### src/rtl/mem_arbiter_pkg.sv
// Shared types for the fetch/data unified-memory arbiter.
package mem_arbiter_pkg;

  typedef logic [31:0] u32_t;
  typedef logic [3:0]  wrstb_t;

  typedef enum logic [1:0] {
    ARB_IDLE,
    ARB_REQ,
    ARB_RESP
  } arb_state_e;

  typedef enum logic {
    OWN_INST,
    OWN_DATA
  } arb_owner_e;

  typedef struct packed {
    u32_t   addr;
    u32_t   wrdata;
    wrstb_t wrstb;
  } mem_req_t;

  // Wide enough for the largest legal I_STARVE_MAX (15).
  localparam int STARVE_W = 4;

endpackage

### src/rtl/mem_arb_perf.sv
// Saturating wait-cycle counters for the fetch and data ports.
// Only compiled when MEM_ARB_PERF_EN is defined.
`ifdef MEM_ARB_PERF_EN
module mem_arb_perf #(
  parameter int PERF_W = 32
) (
  input  logic              clk,
  input  logic              rst_n,
  input  logic              i_wait,
  input  logic              d_wait,
  output logic [PERF_W-1:0] perf_i_wait,
  output logic [PERF_W-1:0] perf_d_wait
);

  // Counters hold at all-ones rather than wrapping.
  always_ff @(posedge clk or negedge rst_n) begin
    if (!rst_n) begin
      perf_i_wait <= '0;
      perf_d_wait <= '0;
    end else begin
      if (i_wait && (perf_i_wait != '1)) perf_i_wait <= perf_i_wait + 1'b1;
      if (d_wait && (perf_d_wait != '1)) perf_d_wait <= perf_d_wait + 1'b1;
    end
  end

endmodule
`endif

### src/rtl/mem_arbiter.sv
// Arbitrates fetch and data ports onto one single-port memory, one transaction at a time.
// Optional wait-cycle counters are built when MEM_ARB_PERF_EN is defined.
module mem_arbiter
  import mem_arbiter_pkg::*;
#(
  parameter int I_STARVE_MAX = 4,
  parameter int PERF_W       = 32
) (
  input  logic              clk,
  input  logic              rst_n,
  input  logic              i_req,
  input  logic [31:0]       i_addr,
  output logic              i_valid,
  output logic [31:0]       i_rdata,
  input  logic              d_req,
  input  logic [31:0]       d_addr,
  input  logic [31:0]       d_wrdata,
  input  logic [3:0]        d_wrstb,
  output logic              d_valid,
  output logic [31:0]       d_rdata,
  output logic              m_req,
  output logic [31:0]       m_addr,
  output logic [31:0]       m_wrdata,
  output logic [3:0]        m_wrstb,
  input  logic              m_gnt,
  input  logic              m_rvalid,
  input  logic [31:0]       m_rdata,
  output logic              busy,
  output logic [PERF_W-1:0] perf_i_wait,
  output logic [PERF_W-1:0] perf_d_wait
);

  localparam logic [STARVE_W-1:0] STARVE_LIM = STARVE_W'(I_STARVE_MAX);

  arb_state_e          state_q, state_d;
  arb_owner_e          owner_q, owner_d;
  logic [STARVE_W-1:0] starve_q, starve_d;
  mem_req_t            req_q, req_d;
  logic                m_req_q, m_req_d;
  logic                pick_data;

  // Data wins unless fetch has already been passed over I_STARVE_MAX times in a row.
  assign pick_data = d_req && (!i_req || (starve_q < STARVE_LIM));

  always_ff @(posedge clk or negedge rst_n) begin
    if (!rst_n) begin
      state_q  <= ARB_IDLE;
      owner_q  <= OWN_DATA;
      starve_q <= '0;
      req_q    <= '0;
      m_req_q  <= 1'b0;
    end else begin
      state_q  <= state_d;
      owner_q  <= owner_d;
      starve_q <= starve_d;
      req_q    <= req_d;
      m_req_q  <= m_req_d;
    end
  end

  always_comb begin
    state_d  = state_q;
    owner_d  = owner_q;
    starve_d = starve_q;
    req_d    = req_q;
    m_req_d  = m_req_q;
    i_valid  = 1'b0;
    d_valid  = 1'b0;

    case (state_q)
      ARB_IDLE: begin
        if (pick_data) begin
          owner_d = OWN_DATA;
          req_d   = '{addr: d_addr, wrdata: d_wrdata, wrstb: d_wrstb};
          m_req_d = 1'b1;
          state_d = ARB_REQ;
          if (i_req) begin
            starve_d = (starve_q < STARVE_LIM) ? starve_q + 1'b1 : starve_q;
          end else begin
            starve_d = '0;
          end
        end else if (i_req) begin
          owner_d  = OWN_INST;
          req_d    = '{addr: i_addr, wrdata: '0, wrstb: '0};
          m_req_d  = 1'b1;
          state_d  = ARB_REQ;
          starve_d = '0;
        end
      end

      ARB_REQ: begin
        if (m_gnt) begin
          m_req_d = 1'b0;
          state_d = ARB_RESP;
        end
      end

      ARB_RESP: begin
        if (m_rvalid) begin
          state_d = ARB_IDLE;
          if (owner_q == OWN_INST) i_valid = 1'b1;
          else                     d_valid = 1'b1;
        end
      end

      default: begin
        state_d = ARB_IDLE;
        m_req_d = 1'b0;
      end
    endcase
  end

  assign m_req    = m_req_q;
  assign m_addr   = req_q.addr;
  assign m_wrdata = req_q.wrdata;
  assign m_wrstb  = req_q.wrstb;
  assign busy     = (state_q != ARB_IDLE);
  assign i_rdata  = m_rdata;
  assign d_rdata  = m_rdata;

`ifdef MEM_ARB_PERF_EN
  mem_arb_perf #(
    .PERF_W (PERF_W)
  ) u_perf (
    .clk         (clk),
    .rst_n       (rst_n),
    .i_wait      (i_req & ~i_valid),
    .d_wait      (d_req & ~d_valid),
    .perf_i_wait (perf_i_wait),
    .perf_d_wait (perf_d_wait)
  );
`else
  assign perf_i_wait = '0;
  assign perf_d_wait = '0;
`endif

endmodule

### config.mk
export PLATFORM = asap7
export DESIGN_NAME = mem_arbiter
export DESIGN_NICKNAME = d
export VERILOG_FILES = /design/src/rtl/mem_arbiter_pkg.sv /design/src/rtl/mem_arb_perf.sv /design/src/rtl/mem_arbiter.sv
export SDC_FILE = /design/constraint.sdc
export NUM_CORES = 1
export LEC_CHECK = 0
export BUFFER_PORTS_ARGS = -buffer_cell BUFx2_ASAP7_75t_R
export CAP_MARGIN = 40
export CORE_MARGIN = 1.5
export CORE_UTILIZATION = 47
export CORNER = TC
export DETAILED_ROUTE_END_ITERATION = 8
export PLACE_DENSITY_LB_ADDON = 0.25
export SYNTH_ARGS = -nofsm -noshare
export SYNTH_HDL_FRONTEND = slang
export SYNTH_SLANG_ARGS = --single-unit
### constraint.sdc
# times in ps, capacitances in fF
create_clock -name clk -period 620 [get_ports clk]
set_input_delay 186 -clock clk [delete_from_list [all_inputs] [get_ports clk]]
set_output_delay 186 -clock clk [all_outputs]
set_load 5 [all_outputs]
### Word-level counts from Yosys, hierarchy flattened

Cells that the tools add are included.

* bits in registers: 76
* bits of input ports: 138
* output and inout port bits: 200
* word-level logic and storage cells: 49

* $add $sub $neg: 1
* magnitude comparators: 1
* equal/unequal tests: 6
* mux-type cells: 23
* bitwise gates (word level): 1
* reductions and logical operators: 10

Operators by type and width (number)
* $mux W68: 2
* $mux W4: 4
* $mux W1: 11
* $reduce_and A3 Y1: 3
* $mux W2: 4
* $pmux W2 S3: 1
* $add A4 B1 Y4 const B: 1
* $lt A4 B3 Y1 const B: 1
* $ne A2 B2 Y1 const B: 2
* $reduce_bool A2 Y1: 2
* $ne A3 B2 Y1 const B: 1
* $ne A3 B3 Y1 const B: 1
* $pmux W1 S3: 1
* $eq A2 B1 Y1 const B: 1
* $eq A2 B2 Y1 const B: 1
* $logic_not A2 Y1: 1
* $reduce_and A2 Y1: 1
* $logic_and A1 B1 Y1: 1
* $logic_not A1 Y1: 1
* $logic_or A1 B1 Y1: 1
* $not A1 Y1: 1

### Logic depth before layout (Yosys ltp)

Gate-level depths: netlist (run 1).

* word-level depth: 5
* mapped depth: 6
* mapped depth without buffers: 4

### Least setup slack after synthesis (run 1)

Ideal clock, no wire load.

* kind: input-to-output
* from: input m_rvalid
* to: output d_valid
* data arrival time: 234.9 ps
* data required time: 434.0 ps
* slack: 199.1 ps
* stages on the path: 1
* path buffers: 0
* cell sequence: AND4x1

* word-level cells in the longest chain between the ends: 2

RTL lines
* start, declared: RTL line mem_arbiter.sv:26 `input logic m_rvalid,`
* $mux W1: RTL line mem_arbiter.sv:99 `if (m_rvalid) begin`
* $mux W1: RTL line mem_arbiter.sv:70 `case (state_q)`
* end, declared: RTL line mem_arbiter.sv:19 `output logic d_valid,`

Every way passes these cells.

### Final worst setup path (run 1)

Same ends and word-level chain as after synthesis.

==> summary.txt, run 1 <==
Clock tree
  • Clock sink count: 75
  • CTS Buf Count: 9
  • Clock Latency Late Sink: between 60 and 70 ps
  • Clk slew on worst S/H paths: about 22 ps
  • # H-tree levels: 3
  • Clock tree buffer depth: 2
  • Hold Buf Count CTS: 0
  • CTS root buf: BUFx4
  • CTS tree: built
  • Resize count post-CTS: 0
  • Buffer count from post-CTS setup fixing: 0

Status
  • Status: complete, no violations

Timing
  • Slew Viols, Final: 0
  • Final period utilization: 0.729
  • Max-slew headroom: 0.242
  • Fmax achieved: ~2.2 GHz
  • Fin. Hold Viols: 0
  • Total negative setup slack: 0 ps
  • Post-route minimum period: 452 ps
  • Clock skew: approximately 4 ps
  • RSZ-0062 raised after global routing: no
  • Worst Max-Slew Pin Slew: 243 ps
  • Setup violations, final: 0
  • Worst Slack Setup Final: approximately 170 ps

Global route
  • Global-route wire length before repair: 2320 µm
  • Vias in the first global route: 4323
  • GR Overflow Total: 0
  • Total global routing track utilization: 0.0879
  • Pin count of the biggest net entering global routing: 55

Route
  • Initial DRC Count: between 100 and 150
  • DRT Wirelength: about 1500 µm
  • Antenna viol nets, final: 0
  • Routed M2 length: a little under 500 µm
  • DR WL/cell: 2.13 µm
  • DR vias/cell: approximately 6.3
  • Via Count: roughly 4500
  • 1st-pass router iterations: 4
  • M4 wire length: around 190 µm
  • DR DRC count: 0
  • Highest Signal Layer: M6
  • M3 wire len: about 640 µm

Synthesis
  • Largest area contributor in the netlist: DFFASRHQNx1
  • Yosys warning count: 1
  • Synth Area per Inst: roughly 0.13 µm²
  • Commonest cells post-synth: 143 x BUFx2, 77 x INVx1, 75 x DFFASRHQNx1
  • Distinct cells, synth: 20
  • Synthesized instance count: 462
  • Mapped cell area: approximately 60 µm²
  • FF+latch count, synth: 75
  • Post-synthesis sequential area ratio: 0.462
  • Commonest register cell after synthesis: DFFASRHQNx1
  • Synth area leaders: DFFASRHQNx1 46%, BUFx2 17%, AO221x1 7.6%
  • Synth top area share: 0.462
  • Ys async rst share: 1.00
  • Count leader, synth: BUFx2

Setup path
  • CP Capture Point: d_valid
  • Reg2Reg Launch Point: state_q[0]$_DFFE_PN0P_
  • CP Data Arrival Time: around 270 ps
  • R2R depth: 3
  • R2r setup slk: approximately 310 ps
  • Critical path's largest stage delay: 32 ps
  • CP max-delay cell: AND4x1
  • Critical path peak fanout: 3
  • CP endpoint kind: output port
  • FF-to-FF End: m_wrstb[1]$_DFFE_PN0P_
  • Critical path class: input port to output port
  • Worst EP required: about 430 ps
  • Critical Path, Cell by Cell: BUFx2 > AND4x1 > BUFx2
  • Crit start category: input port
  • Worst Setup SP: m_rvalid
  • Critical Path Most Common Cell: BUFx2

Die
  • Die Footprint: ~210 µm²
  • Initial Util: 0.487
  • Core area: around 130 µm²
  • Die Ht: roughly 14 µm
  • IO Count: roughly 340
  • Row cnt: 41
  • Die Span X: ~14 µm

Layout
  • Area Overhead vs Synth: 19.6%
  • Fraction of layout cells with a size suffix above 1: 0.456
  • Antenna Cells: 0
  • Final nets: 777
  • Fillers: ~680

Power and ir drop
  • Int Power: ~460 µW
  • Maximum VDD drop: approximately 3.6 mV
  • Sw Pwr: ~330 µW
  • Lkg Pwr: 45.0 nW
  • Seq pwr share: 0.327
  • Pwr dens: between 10000 and 15000 nW/µm²
  • Logic gate share of total power: 0.550
  • Share of power burned in the clock network: 0.123
  • Sw frac: 0.421

Placed design
  • DP Worst Slack: 153 ps
  • Routability-driven placement congestion ratio: 0.558
  • Buffers on Ports: roughly 180
  • Post-DP HPWL: 1210 µm

Hold path
  • Tightest Hold Check Type: register to register

Job
  • Max cap viols: 0
[worst max-delay path: cells and delay by family]
family / cells / cell delay, ps
and+or+nand+nor: 1 / 32
buffers and inverters: 2 / 47
[routing by layer]
layer / global-route usage / up-vias
M7: 0 / -
M6: 0.000877 / 0
M5: 0.0762 / 12
M4: 0.0377 / 230
M3: 0.154 / 409
M2: 0.173 / 2297
M1: - / 1595
[sequential cells by signal, summed over array words and instances, names as in the netlist]
name and cells:
m_addr 32, m_wrdata 32, m_wrstb 4, starve_q 3
state_q 2, m_req 1, owner_q 1
[through the flow]
stage / cells / total power [mW] / area, µm² / hold slack (ps) / util
2_1_floorplan: 599 / 0.621 / 67.5 / 71.5 / -
3_3_place_gp: 710 / 0.692 / 71.8 / 70.9 / 0.569
3_5_place_dp: 710 / 0.696 / 71.8 / 70.7 / 0.569
4_1_cts: 724 / 0.791 / 73.5 / 70.5 / 0.583
5_1_grt: 724 / 0.815 / 73.5 / 71.1 / 0.583
6_report: 724 / 0.787 / 73.5 / 69.9 / 0.583
[cell families after synthesis]
group,Yosys count,synth area share
AO/OA/AOI/OAI,111,0.231
other,2,0.00142
flip-flops,75,0.462
AND/OR/NAND/NOR,45,0.0654
buffers and inverters,229,0.240
[worst min path at each step]
stage                             start                       end  slack, ps  cells after the start
2_1_floorplan       owner_q$_DFFE_PN1P_       owner_q$_DFFE_PN1P_         72                      2
3_3_place_gp          m_req$_DFFE_PN0P_         m_req$_DFFE_PN0P_         71                      2
3_5_place_dp   m_wrdata[14]$_DFFE_PN0P_  m_wrdata[14]$_DFFE_PN0P_         71                      2
4_1_cts        m_wrdata[23]$_DFFE_PN0P_  m_wrdata[23]$_DFFE_PN0P_         71                      2
5_1_grt        m_wrdata[23]$_DFFE_PN0P_  m_wrdata[23]$_DFFE_PN0P_         71                      2
6_report       m_wrdata[23]$_DFFE_PN0P_  m_wrdata[23]$_DFFE_PN0P_         70                      2
[cell usage in the layout (no fill, tap or decap), types with 3 or more instances in the layout]
cell type    Yosys  final
INVx1           77     77
DFFASRHQNx1     75     75
AND3x1           3      3
BUFx3            6      3
NAND2x1          3      3
AO22x1           6      6
AO21x1           6      6
TIELOx1          1     64
AO221x1         32     32
TIEHIx1          1     75
OA21x2          33     33
BUFx4            0      9
BUFx8            0      3
AO22x2          30     30
BUFx2          143    177
AND2x2          34     34
[power groups by stage]
stage | combinational (mW) | clock (mW) | sequential, mW
6_report | 0.433 | 0.0967 | 0.257
5_1_grt | 0.452 | 0.102 | 0.261
4_1_cts | 0.436 | 0.0978 | 0.258
3_5_place_dp | 0.434 | 0 | 0.262
3_3_place_gp | 0.431 | 0 | 0.261
2_1_floorplan | 0.362 | 0 | 0.259
[cell type report]
type	instances	area [µm²]	area share
sequential	75	28.4	0.387
multi-input combinational	156	18.2	0.248
timing repair buffer	181	13.3	0.181
tie	139	6.08	0.0827
inverter	77	3.37	0.0458
tap	82	2.39	0.0325
clock buffer	13	1.65	0.0224
clock inverter	1	0.0729	0.000992
Note: power is estimated with default switching activity, not from simulation.
==> inputs of run 2 (changes only) <==
- ABC_AREA: unset -> 1
- CORE_UTILIZATION: 47 -> 41
- clock period: 620 -> 391 ps (I/O delays scaled with it)
==> run 2 against run 1 <==
Against the previous run:
- count of clock-buffer cells in the layout is the same
- largest cell class unchanged
- first-iteration DRC count shrank 44%
- largest power group unchanged
- critical endpoint unchanged
- utilization shrank 8.1 points
==> summary.txt, run 2 <==
Timing
  • Max-slew headroom: 0.510
  • Clock skew: 4.57 ps
  • Final period utilization: 0.896
  • Slew Viols, Final: 0
  • Fin. Hold Viols: 0
  • Total negative setup slack: 0 ps
  • Worst Max-Slew Pin Slew: about 160 ps
  • RSZ-0062 raised after global routing: no
  • Setup violations, final: 0
  • Post-route minimum period: around 350 ps
  • Fmax achieved: roughly 2.9 GHz

Route
  • DR WL/cell: just under 2 µm
  • DRT Wirelength: around 1700 µm
  • Via Count: about 4900
  • 1st-pass router iterations: 2
  • DR vias/cell: approximately 5.7
  • DR DRC count: 0
  • Antenna viol nets, final: 0
  • Initial DRC Count: 74

Synthesis
  • Count leader, synth: BUFx2
  • Synthesized instance count: between 500 and 600
  • Synth top area share: 0.410
  • Yosys warning count: 1
  • FF+latch count, synth: 75
  • Mapped cell area: 69.3 µm²
  • Commonest register cell after synthesis: DFFASRHQNx1
  • Distinct cells, synth: 21
  • Synth Area per Inst: 0.121 µm²
  • Commonest cells post-synth: 144 x BUFx2, 116 x INVx1, 104 x OAI21x1
  • Largest area contributor in the netlist: DFFASRHQNx1
  • Post-synthesis sequential area ratio: 0.410
  • Ys async rst share: 1.00
  • Synth area leaders: DFFASRHQNx1 41%, OAI21x1 18%, BUFx2 15%

Power and ir drop
  • Lkg Pwr: 50.6 nW
  • Maximum VDD drop: around 2.7 mV
  • Pwr dens: around 16000 nW/µm²
  • Total power: about 1.3 mW

Global route
  • Total global routing track utilization: 0.0788
  • Pin count of the biggest net entering global routing: 47
  • Global-route wire length before repair: roughly 2600 µm
  • GR Overflow Total: 0
  • Vias in the first global route: 4836

Die
  • Initial Util: 0.421
  • Die Ht: 16 µm
  • IO Count: about 340
  • Row cnt: 47
  • Die Footprint: between 200 and 300 µm²
  • Die Span X: roughly 16 µm
  • Core area: ~160 µm²

Hold path
  • Hold path startpoint: owner_q$_DFFE_PN1P_
  • Hold EP: owner_q$_DFFE_PN1P_
  • Hold Path Cell Cnt: 1
  • Tightest Hold Check Type: register to register

Status
  • Status: complete, no violations

Clock tree
  • Buffer count from post-CTS setup fixing: 0
  • Clk slew on worst S/H paths: 24 ps
  • Hold Buf Count CTS: 0
  • Clock Latency Late Sink: between 60 and 70 ps
  • # H-tree levels: 3
  • CTS root buf: BUFx4
  • CTS Buf Count: 9
  • Resize count post-CTS: 0
  • Clock tree buffer depth: 2
  • Clock sink count: 75
  • CTS tree: built

Job
  • Max cap viols: 0

Setup path
  • Critical path's largest stage delay: roughly 76 ps
  • CP Data Arrival Time: around 230 ps
  • Worst EP required: ~270 ps
  • Critical path peak fanout: 4
  • R2R depth: 6
  • Critical Path, Cell by Cell: INVx1 > AND4x1 > BUFx2
  • Critical path class: register to output port
  • Reg2Reg Launch Point: state_q[0]$_DFFE_PN0P_
  • R2r setup slk: roughly 110 ps
  • Crit start category: register
  • FF-to-FF End: m_wrdata[21]$_DFFE_PN0P_
  • CP max-delay cell: DFFASRHQNx1
  • CP endpoint kind: output port

Layout
  • Seq. cell area: around 28 µm²
  • Area Overhead vs Synth: 19.1%
  • Most frequent cells in the layout: 179 x BUFx2, 116 x INVx1, 104 x OAI21x1, 75 x DFFASRHQNx1, 75 x TIEHIx1
  • Commonest non-fill, non-tap cell in the layout: BUFx2
  • Antenna Cells: 0
  • Fillers: approximately 990
  • Fraction of layout cells with a size suffix above 1: 0.275
  • Final nets: 896
  • Area occupied by multi-input gates: between 20 and 25 µm²
  • Non-filler cells, final: 857

Placed design
  • Buffers on Ports: ~180
  • Post-DP HPWL: 1330 µm
  • Placed Cells: 841
  • Routability-driven placement congestion ratio: 0.524
-- run 2: power by group --
part           leakage (nW)  internal (mW)  switching (mW)  total [mW]
sequential             12.4          0.364          0.0370       0.401
clock                  2.08         0.0709          0.0804       0.151
combinational          36.2          0.242           0.552       0.794
-- run 2: cells by family (layout without fill, tap and decap cells) --
kind of cell,count (synthesis),after routing,synth area share
other,2,139,0.00126
buffers and inverters,269,321,0.239
AO/OA/AOI/OAI,142,142,0.237
flip-flops,75,75,0.410
AND/OR/NAND/NOR,86,86,0.113
-- run 2: per-stage QoR --
step                setup slack, ps  utilization  hold WS [ps]  cell area (µm²)
floorplan                       103            -          58.1             75.3
global placement               69.4        0.491          62.8             80.8
detailed placement             64.9        0.491          63.2             80.8
CTS                            37.4        0.502          63.5             82.5
global route                   29.2        0.502          62.3             82.5
finish                         40.7        0.502          62.5             82.5
-- run 2: critical path: cells and delay by family (launching register included) --
family                 cells  cell delay (ps)
DFF                        1               76
buffers and inverters      2               58
and+or+nand+nor            1               35
-- run 2: final cells by class --
| cell class | instances | share of cell area |
|---|---|---|
| Clock buffer | 13 | 0.0178 |
| Sequential cell | 75 | 0.345 |
| Multi-Input combinational cell | 228 | 0.294 |
| Tap cell | 94 | 0.0332 |
| Inverter | 117 | 0.0624 |
| Timing Repair Buffer | 188 | 0.172 |
| Clock inverter | 3 | 0.00283 |
| Tie cell | 139 | 0.0737 |
-- run 2: routing by layer --
metal	global-route usage	vias to the layer above	share of wire	routed length, µm
M4	0.0360	218	0.11	178
M1	-	1831	-	-
M3	0.145	362	0.44	737
M2	0.156	2476	0.34	566
M7	0	-	0	0
M5	0.0511	24	0.10	174
M6	0.00291	0	0.0030	5
-- run 2: how the worst max path moves through the flow --
stage	startpoint	to	slack (ps)	cells past startpoint
final	state_q[1]$_DFFE_PN0P_	d_valid	41	3
after floorplan	d_req	m_wrdata[21]$_DFFE_PN0P_	103	7
after global routing	state_q[1]$_DFFE_PN0P_	d_valid	29	3
after CTS	state_q[1]$_DFFE_PN0P_	d_valid	37	3
after global placement	i_req	m_wrdata[25]$_DFFE_PN0P_	69	7
after detailed placement	i_req	m_wrdata[16]$_DFFE_PN0P_	65	7
